`src/rtl/reg_watch_checker_pkg.sv`:
```
// Shared types for the register-writeback watch checker.
package reg_watch_checker_pkg;

    typedef enum logic [1:0] {
        IDLE  = 2'd0,
        RUN   = 2'd1,
        CHECK = 2'd2,
        DONE  = 2'd3
    } state_t;

endpackage

```
`src/rtl/reg_watch_checker_slot.sv`:
```
// One watched register: latched address/expected value plus a live shadow copy.
module watch_slot
    import reg_watch_checker_pkg::*;
#(
    parameter int DATA_W = 32,
    parameter int ADDR_W = 5
) (
    input  logic              clk,
    input  logic              rst_n,
    input  logic              load,
    input  logic              wr_en,
    input  logic [ADDR_W-1:0] addr_init,
    input  logic [DATA_W-1:0] init_data,
    input  logic [DATA_W-1:0] exp_init,
    input  logic [ADDR_W-1:0] wb_addr,
    input  logic [DATA_W-1:0] wb_data,
    output logic [DATA_W-1:0] shadow,
    output logic              eq,
    output logic              eq_next
);

    logic [ADDR_W-1:0] addr_q;
    logic [DATA_W-1:0] exp_q;
    logic [DATA_W-1:0] shadow_q;
    logic              hit;
    logic [DATA_W-1:0] post_write;

    assign hit        = wr_en && (addr_q == wb_addr);
    assign post_write = hit ? wb_data : shadow_q;
    assign shadow     = shadow_q;
    assign eq         = (shadow_q == exp_q);
    // Equality as it will stand after this cycle's write, for early finish.
    assign eq_next    = (post_write == exp_q);

    always_ff @(posedge clk or negedge rst_n) begin
        if (!rst_n) begin
            addr_q   <= '0;
            exp_q    <= '0;
            shadow_q <= '0;
        end else if (load) begin
            addr_q   <= addr_init;
            exp_q    <= exp_init;
            shadow_q <= init_data;
        end else begin
            shadow_q <= post_write;
        end
    end

endmodule

```
`config.mk`:
```
export PLATFORM = ihp-sg13g2
export DESIGN_NAME = watch_slot
export DESIGN_NICKNAME = d
export VERILOG_FILES = /design/src/rtl/reg_watch_checker_pkg.sv /design/src/rtl/reg_watch_checker_slot.sv
export SDC_FILE = /design/constraint.sdc
export NUM_CORES = 1
export LEC_CHECK = 0
export BUFFER_PORTS_ARGS = -buffer_cell sg13g2_buf_2
export CORE_ASPECT_RATIO = 1.25
export CORE_MARGIN = 22
export CORE_UTILIZATION = 57
export DETAILED_ROUTE_END_ITERATION = 8
export GPL_ROUTABILITY_DRIVEN = 1
export MAX_ROUTING_LAYER = Metal4
export PLACE_DENSITY = 0.88
export SKIP_LAST_GASP = 1
export SLEW_MARGIN = 30
export SYNTH_ARGS = -nofsm -noshare
export SYNTH_HDL_FRONTEND = slang
export SYNTH_SLANG_ARGS = --single-unit
```
`constraint.sdc`:
```
create_clock -name clk -period 4.2 [get_ports clk]
set_input_delay 0.21 -clock clk [delete_from_list [all_inputs] [get_ports clk]]
set_output_delay 0.21 -clock clk [all_outputs]
set_load 0.05 [all_outputs]
```
## Yosys cells after proc, flatten, opt, wreduce, memory -nomap -nowiden

Index checks and enable logic that the tools add are counted.

- Output and inout bits: 34
- Bits of input ports: 110
- Flip-flop bits (word level): 69

- Muxes and demuxes: 2
- Equal/unequal tests: 3
- Reduce and logical (&&, ||, !) cells: 1

Operators by type and width:

| kind | number |
|---|---|
| equality test 32 bit | 2 |
| 2-to-1 mux 32 bit | 2 |
| equality test 5 bit | 1 |
| logical AND 1 bit | 1 |

## Depth between registers and ports, before layout

Gate-level depths: netlist (run 1).

- Depth in word-level cells: 4
- Mapped depth: 10
- Mapped depth without buffers: 7

## Worst setup path before layout (run 1)

OpenSTA, ideal clock, no wires.

- Path type: input to output
- Start: input port wb_addr[1]
- End: output port eq_next
- Slack: 2.394 ns
- Data required time: 3.990 ns
- Stages: 9
- Arrival: 1.596 ns
- Cells stage by stage: xnor2_1 > nand2_2 > buf_4 > nor2_2 > buf_8 > mux2_1 > a221oi_1 > nand4_1 > nor4_2

- Longest elaborated chain between the ends: 4

Ends and longest elaborated chain:

| what | line | source |
|---|---|---|
| start: declaration | reg_watch_checker_slot.sv:15 | `input logic [ADDR_W-1:0] wb_addr,` |
| equality test 5 bit | reg_watch_checker_slot.sv:28 | `assign hit = wr_en && (addr_q == wb_addr);` |
| logical AND 1 bit | reg_watch_checker_slot.sv:28 |  |
| 2-to-1 mux 32 bit | reg_watch_checker_slot.sv:29 | `assign post_write = hit ? wb_data : shadow_q;` |
| equality test 32 bit | reg_watch_checker_slot.sv:33 | `assign eq_next = (post_write == exp_q);` |
| end: declaration | reg_watch_checker_slot.sv:19 | `output logic eq_next` |

Every way passes these cells.

## Worst setup path in the final report (run 1)

- Start: register addr_q[3]
- End: output port eq_next

- Longest elaborated chain between the ends: 4

Ends and longest elaborated chain:

| what | line | source |
|---|---|---|
| start: declaration | reg_watch_checker_slot.sv:22 | `logic [ADDR_W-1:0] addr_q;` |
| start signal: assignment | reg_watch_checker_slot.sv:41 | `addr_q <= addr_init;` |
| equality test 5 bit | reg_watch_checker_slot.sv:28 |  |
| logical AND 1 bit | reg_watch_checker_slot.sv:28 |  |
| 2-to-1 mux 32 bit | reg_watch_checker_slot.sv:29 |  |
| equality test 32 bit | reg_watch_checker_slot.sv:33 |  |

Every way passes these cells.

==> summary.log, run 1 <==
INFO  synthesis      synth.yosys.warnings=1
INFO  cts            cts_resized=0
INFO  floorplan      die_ar=24920squm
INFO  timing         final.setup_skew=0.003554ns
INFO  global_route   grt_pass1_vias=3760
INFO  layout         area.growth.synth_to_final=24.32%
INFO  timing         fin_tns_setup=0ns
INFO  power          cellPowerDensity=197.7nW/um^2
INFO  critical_path  crit_type=flop to output pin
INFO  power          total_leakage_power=0.2816uW
INFO  synthesis      synthesized_area_divided_by_synthesized_cell_count=18.41squm
INFO  place          hpwl_detailed=15810um
INFO  routing        drt_iter0_drc=236
INFO  flow_run       maxCapViolations=0
INFO  floorplan      design.portCount=144
INFO  global_route   grt_util_all_layers=0.1459
INFO  cts            cts.clk_slew.worst_paths=0.03ns
INFO  critical_path  ff2ff_setup_slack=2.28ns
INFO  power          ir_drop=1.630mV
INFO  timing         setup_viol=0
INFO  cts            tritoncts_num_sinks=69
INFO  floorplan      initial_core_utilization=0.5829
INFO  cts            clkLatencyLatePin=0.33ns
INFO  routing        via_per_inst=6.414
INFO  place          gp_congestion=0.7170
INFO  critical_path  r2r_start=addr_q[3]$_DFFE_PN0P_
INFO  cts            h-tree-depth=4
INFO  place          place_inst=557
INFO  synthesis      synth.distinct_cells=32
INFO  cts            cts_post_setup_buffers_inserted=0
INFO  synthesis      synth_area=7365squm
INFO  layout         fraction_of_layout_instances_using_a_drive_strength_above_1=0.2855
INFO  floorplan      taps=0
INFO  status         outcome=complete, but fails checks
INFO  critical_path  rr_worst_depth=7
INFO  timing         max_slew.worst_pin.slew=0.3858ns
INFO  synthesis      syn-num-nets=510
INFO  cts            cts_made_buffers=17
INFO  hold_path      worst_min_delay_path_class=input port to flop
INFO  timing         fanout_violations=1
INFO  critical_path  worst_path_maximum_fanout=8
INFO  place          dp_slack=1.667ns
INFO  floorplan      height_of_the_die=171.1um
INFO  timing         final_min_period_over_clock_period=0.6747
INFO  layout         antenna_cells_inserted=0
INFO  timing         max_freq=352.9MHz
INFO  routing        wl_per_cell=32.56um
INFO  floorplan      design.core.area=12630squm
INFO  hold_path      hold_start=exp_init[31]
INFO  critical_path  rr_endpoint=shadow[13]$_DFF_PN0_
INFO  timing         max_slew_margin=0.8461
INFO  timing         timing.final.max_slew_violations=0
INFO  floorplan      std_cell_rows=33
INFO  synthesis      postSynthCellCount=400
INFO  routing        wirelength=19050um
INFO  hold_path      hold_path_end=exp_q[31]$_DFFE_PN0P_
INFO  cts            cts.hold.buffers_added=0
INFO  layout         stdcell_count=585
INFO  synthesis      synth-seq-cells=69
INFO  status         violated_checks=max-fanout violations
INFO  timing         post-route-min-period=2.834ns
INFO  timing         grt_setup_unrepaired=false
INFO  global_route   grt_first_pass_wirelength=27800um
INFO  hold_path      worst_hold_path.num_cells=3
INFO  cts            clk_root_buffer_cell=buf_4
INFO  critical_path  arrival=2.62ns
INFO  synthesis      synth_seq_area_share=0.4590
INFO  place          placement.io_buffers=143
INFO  timing         timing.hold.ws=0.04372ns
INFO  critical_path  startpoint=addr_q[3]$_DFFE_PN0P_
INFO  global_route   grt_max_degree=17
INFO  critical_path  critical_path.startpoint_type=flop
INFO  floorplan      floorplan.die.width=145.7um
INFO  cts            clock_tree_from_tritoncts=built
INFO  cts            clock_path_buffers=2
INFO  timing         layout_setup_ws=1.366ns
INFO  critical_path  critPathCaptureType=output pin
INFO  global_route   grt_antenna_before_repair=0
INFO  routing        drc=0
INFO  routing        ant_nets=0
INFO  routing        via_count=3752
INFO  global_route   grt-ovfl-total=0
INFO  layout         nets=686
INFO  critical_path  crit_required=3.99ns
INFO  routing        detailedRoute.firstPassIterationCount=4
INFO  timing         timing_hold_violations_final=0
registers in the layout, indices dropped and copies added (netlist names):
register / count
exp_q: 32
addr_q: 5
shadow: 32
power by group:
part	switching [uW]	internal, uW
clock	192	295
sequential	50.0	948
combinational	176	149
total	418	1390
critical path, stage by stage, from the launching register on:
cell      delay [ns]
dfrbpq_1        0.20
xnor2_1         0.12
nand4_1         0.36
nor2_2          0.27
buf_1           0.23
buf_1           0.27
mux2_2          0.25
xnor2_1         0.09
nand4_1         0.18
nor4_2          0.14
buf_2           0.19
synthesized netlist by cell type:
library cell	count	area [sq um]
nand2_1	18	130.6
or4_1	2	29.03
buf_8	1	23.59
inv_1	17	92.53
mux2_2	3	59.88
xor2_1	17	246.8
a21o_1	1	12.70
nor4_1	10	108.9
a22oi_1	6	65.09
dfrbpq_1	69	3380
nand4_1	19	206.8
buf_4	5	72.58
buf_1	10	72.58
nor2_2	1	10.89
nor4_2	2	43.55
nor2_1	7	50.80
xnor2_1	29	420.9
and4_1	4	58.06
nand2_2	1	10.89
mux2_1	68	1234
or3_1	1	12.70
a21oi_1	22	199.6
nor2b_1	12	108.9
or2_1	3	27.22
and3_1	3	38.10
nand2b_1	20	181.4
and2_1	7	63.50
nand3_1	11	99.79
a221oi_1	4	58.06
o21ai_1	22	199.6
buf_2	4	36.29
nor3_1	1	9.072
area by class of cell:
| class | instances | area [sq um] |
|---|---|---|
| multi-input cells | 294 | 3687 |
| fillers | 579 | 3478 |
| inverters | 17 | 92.53 |
| repair buffers | 177 | 1544 |
| flip-flops and latches | 69 | 3380 |
| clock buffers | 17 | 391.9 |
| clock inverters | 11 | 59.88 |
kinds of logic (layout without fill, tap and decap cells):
family | after synthesis | count (layout) | share of synthesized area
AOI/OAI and AO/OA | 55 | 55 | 0.07265
xor gates and xnor gates | 46 | 46 | 0.09067
buffers and inverters | 37 | 222 | 0.04041
DFF | 69 | 69 | 0.4590
muxes | 71 | 71 | 0.1757
and+or+nand+nor | 122 | 122 | 0.1616
stage by stage:
step	util	total power (uW)	cell area, sq um
5_1_grt	0.7247	1869	9155
6_report	0.7247	1810	9155
4_1_cts	0.7247	1811	9155
2_1_floorplan	-	1204	7365
3_5_place_dp	0.6889	1327	8704
3_3_place_gp	0.6889	1316	8704
worst max-delay path by stage:
stage | end | slack, ns
final | eq_next | 1.37
after global routing | eq_next | 1.17
after CTS | eq_next | 1.39
after detailed placement | eq_next | 1.67
after global placement | eq_next | 1.81
after floorplan | eq_next | 2.39
routing by layer:
| layer | vias to the layer above | routed length [um] | global-route usage |
|---|---|---|---|
| Metal5 | - | 0 | - |
| Metal1 | 1837 | - | - |
| Metal4 | 0 | 1205 | 0.005136 |
| Metal2 | 1731 | 10080 | 0.2891 |
| Metal3 | 184 | 7764 | 0.1442 |
layout by cell type, fill, tap and decap left out, drive strengths merged, types with 2 or more instances in the layout:
| master | instances |
|---|---|
| buf | 194 |
| mux2 | 71 |
| dfrbpq | 69 |
| xnor2 | 29 |
| inv | 28 |
| o21ai | 22 |
| a21oi | 22 |
| nand2b | 20 |
| nand4 | 19 |
| nand2 | 19 |
| xor2 | 17 |
| nor2b | 12 |
| nor4 | 12 |
| nand3 | 11 |
| nor2 | 8 |
| and2 | 7 |
| a22oi | 6 |
| and4 | 4 |
| a221oi | 4 |
| and3 | 3 |
| or2 | 3 |
| or4 | 2 |
No activity file was read; power rests on OpenSTA's default activity.
==> inputs of run 2 (changes only) <==
- ABC_AREA: not set -> 1
- CORE_UTILIZATION: 57 -> 53
- PLACE_DENSITY: 0.88 -> 0.82
- clock period: 4.2 -> 3 ns (I/O delays scaled with it)
==> summary.log, run 2 <==
INFO  place          hpwl_detailed=15980um [was 15810 um]
INFO  routing        via_per_inst=5.834 [was 6.414]
INFO  global_route   grt_first_pass_wirelength=30820um [was 27800 um]
INFO  cts            clock_path_buffers=2 [unchanged]
INFO  synthesis      syn-num-nets=640 [was 510]
INFO  synthesis      synthesized_area_divided_by_synthesized_cell_count=14.27squm [was 18.41 sq um]
INFO  synthesis      area_share_of_the_leading_cell_type_in_the_synthesized_netlist=0.4469 [was 0.4590]
INFO  hold_path      worst_min_delay_path_class=input port to flop [unchanged]
INFO  power          cellPowerDensity=245.4nW/um^2 [was 197.7 nW/um^2]
INFO  global_route   grt_antenna_before_repair=0 [unchanged]
INFO  critical_path  rr_worst_depth=8 [was 7]
INFO  hold_path      hold_start=exp_init[28] [was exp_init[31]]
INFO  timing         timing.hold.ws=0.01164ns [was 0.04372 ns]
INFO  timing         max_slew_margin=0.8532 [was 0.8461]
INFO  power          design_power_total=2558uW [was 1810 uW]
INFO  layout         antenna_cells_inserted=0 [unchanged]
INFO  cts            clk_root_buffer_cell=buf_4 [unchanged]
INFO  place          dp_slack=0.8047ns [was 1.667 ns]
INFO  timing         timing_hold_violations_final=0 [unchanged]
INFO  critical_path  critPathCaptureType=output pin [unchanged]
INFO  layout         stdcell_area=10420squm [was 9155 sq um]
INFO  floorplan      taps=0 [unchanged]
INFO  floorplan      floorplan.die.width=150.9um [was 145.7 um]
INFO  critical_path  ff2ff_setup_slack=1.29ns [was 2.28 ns]
INFO  routing        via_count=4556 [was 3752]
INFO  place          dpl-instance-area=8943squm [was 8704 sq um]
INFO  floorplan      height_of_the_die=177.6um [was 171.1 um]
INFO  timing         max_freq=389.7MHz
INFO  critical_path  crit_type=flop to output pin [unchanged]
INFO  status         violated_checks=max-fanout violations [unchanged]
INFO  cts            tritoncts_num_sinks=69 [unchanged]
INFO  synthesis      synth.distinct_cells=27 [was 32]
INFO  global_route   grt-ovfl-total=0 [unchanged]
INFO  timing         setup_viol=0 [unchanged]
INFO  layout         area.growth.synth_to_final=37.80% [was 24.32%]
INFO  global_route   grt_pass1_vias=4514 [was 3760]
INFO  synthesis      synthTopCellsByCount=nand2_1, dfrbpq_1, nor2_1 [was dfrbpq_1, mux2_1, xnor2_1]
INFO  cts            clock_tree_from_tritoncts=built [unchanged]
INFO  layout         final_cell_mix=buf_2, nand2_1, dfrbpq_1 [was buf_2, dfrbpq_1, mux2_1]
INFO  synthesis      postSynthCellCount=530 [was 400]
INFO  routing        wl_per_cell=26.94um [was 32.56 um]
INFO  synthesis      synth-seq-cells=69 [unchanged]
INFO  layout         nets=882 [was 686]
INFO  synthesis      synth_seq_area_share=0.4469 [was 0.4590]
INFO  routing        ant_nets=0 [unchanged]
INFO  floorplan      design.core.area=14100squm [was 12630 sq um]
INFO  floorplan      initial_core_utilization=0.5366 [was 0.5829]
INFO  timing         post-route-min-period=2.566ns
INFO  routing        detailedRoute.firstPassIterationCount=5 [was 4]
INFO  global_route   grt_max_degree=17 [unchanged]
INFO  synthesis      synth_area=7564squm [was 7365 sq um]
INFO  cts            clkLatencyLatePin=0.33ns [about the same]
INFO  synthesis      synth.largest_area_cell=dfrbpq_1 [unchanged]
INFO  critical_path  crit_end=eq_next [unchanged]
INFO  critical_path  startpoint=addr_q[4]$_DFFE_PN0P_ [was addr_q[3]$_DFFE_PN0P_]
INFO  power          ir_drop=4.154mV [was 1.630 mV]
INFO  timing         timing.final.max_slew_violations=0 [unchanged]
INFO  timing         final_min_period_over_clock_period=0.8553
INFO  power          total_leakage_power=0.3137uW [was 0.2816 uW]
INFO  timing         final.setup_skew=0.006452ns [was 0.003554 ns]
INFO  critical_path  arrival=2.42ns [was 2.62 ns]
INFO  synthesis      synth_top_flop_cell=dfrbpq_1 [unchanged]
INFO  critical_path  rr_endpoint=shadow[20]$_DFF_PN0_ [was shadow[13]$_DFF_PN0_]
INFO  place          placement.io_buffers=143 [unchanged]
INFO  critical_path  crit_required=2.85ns [was 3.99 ns]
INFO  flow_run       maxCapViolations=0 [unchanged]
INFO  synthesis      yosysMostFrequentCell=nand2_1 [was dfrbpq_1]
INFO  critical_path  worst_path_maximum_fanout=8 [unchanged]
INFO  cts            cts_made_buffers=17 [unchanged]
INFO  routing        wirelength=21040um [was 19050 um]
INFO  timing         layout_setup_ws=0.4340ns [was 1.366 ns]
INFO  timing         fin_tns_setup=0ns [unchanged]
INFO  cts            cts_resized=0 [unchanged]
INFO  synthesis      synth.yosys.warnings=1 [unchanged]
INFO  synthesis      area_contributors_post_synth=dfrbpq_1, nand2_1, nor2_1 [was dfrbpq_1, mux2_1, xnor2_1]
INFO  place          gp_congestion=0.6821 [was 0.7170]
INFO  routing        drt_iter0_drc=266 [was 236]
INFO  global_route   grt_util_all_layers=0.1459 [about the same]
INFO  critical_path  r2r_start=addr_q[4]$_DFFE_PN0P_ [was addr_q[3]$_DFFE_PN0P_]
INFO  routing        drc=0 [unchanged]
INFO  cts            h-tree-depth=4 [unchanged]
INFO  floorplan      design.portCount=144 [unchanged]
INFO  layout         layout.cells.most_common=buf_2 [unchanged]
INFO  timing         max_slew.worst_pin.slew=0.3680ns [was 0.3858 ns]
INFO  floorplan      std_cell_rows=35 [was 33]
INFO  cts            cts.clk_slew.worst_paths=0.03ns [about the same]
INFO  timing         fanout_violations=1 [unchanged]
INFO  status         outcome=complete, but fails checks [unchanged]
INFO  layout         fraction_of_layout_instances_using_a_drive_strength_above_1=0.2433 [was 0.2855]
INFO  timing         grt_setup_unrepaired=false [unchanged]
INFO  floorplan      die_ar=26790squm [was 24920 sq um]
INFO  critical_path  critical_path.startpoint_type=flop [unchanged]
==> run 2: cell types whose count changed after synthesis, moves of 17 or more <==
cell      previous run  this run
nand2_1             18       118
mux2_1              68         9
nor2_1               7        50
inv_1               17        46
nand3_1             11        34
nand3b_1             0        17
==> run 2: logic make-up (layout without fill, tap and decap cells) <==
logic type	after synthesis	in the layout	share of synthesized area
AND/OR/NAND/NOR	263	263	0.2950
flip-flops	69	69	0.4469
XOR/XNOR	34	34	0.06525
AO/OA/AOI/OAI	81	81	0.1048
buffers and inverters	74	325	0.06644
multiplexers	9	9	0.02159
==> run 2: stage by stage <==
step / util / std cells
3_3_place_gp: 0.6344 / 690
2_1_floorplan: - / 530
3_5_place_dp: 0.6344 / 690
6_report: 0.7394 / 781
4_1_cts: 0.7185 / 763
5_1_grt: 0.7394 / 781
==> run 2: layer usage <==
metal	global-route usage	wire, um	part of all wire
Metal2	0.2820	11250	0.53
Metal3	0.1486	8256	0.39
Metal4	0.006397	1539	0.073
Metal5	-	0	0
==> run 2: power by group <==
part	total, uW	switching (uW)	internal, uW
registers	1370	50.4	1320
logic	505	282	223
clock network	684	271	412
==> run 2: how the worst min path moves through the flow <==
stage | slack, ns | to | cells after the start
global route | 0.0004 | shadow[8]$_DFF_PN0_ | 2
floorplan | 0.25 | addr_q[0]$_DFFE_PN0P_ | 0
CTS | 0.001 | shadow[29]$_DFF_PN0_ | 3
detailed placement | 0.28 | addr_q[0]$_DFFE_PN0P_ | 2
finish | 0.01 | exp_q[28]$_DFFE_PN0P_ | 3
global placement | 0.28 | addr_q[0]$_DFFE_PN0P_ | 2
==> run 2: what timing repair did <==
item                      CTS  global route
hold endpoints to repair   45            18
hold buffers               45            18
setup buffers               0             0
==> run 2: final cells by class <==
type / count / area (sq um)
clock buffer: 17 / 391.9
multi-input combinational: 387 / 3681
inverter: 50 / 286.7
clock inverter: 11 / 59.88
sequential: 69 / 3380
fill: 629 / 3674
timing repair buffer: 247 / 2624
==> run 2: critical path, stage by stage, from the launching register on <==
cell,delay [ns]
dfrbpq_1,0.19
xor2_1,0.11
nor3_1,0.31
nand2_2,0.28
buf_1,0.21
buf_1,0.21
nand2b_2,0.07
nand2_1,0.10
nand2_1,0.05
nand2_1,0.05
nor2_1,0.09
nand2_1,0.07
nor2_1,0.06
nand2_1,0.06
nor2_2,0.06
buf_2,0.15
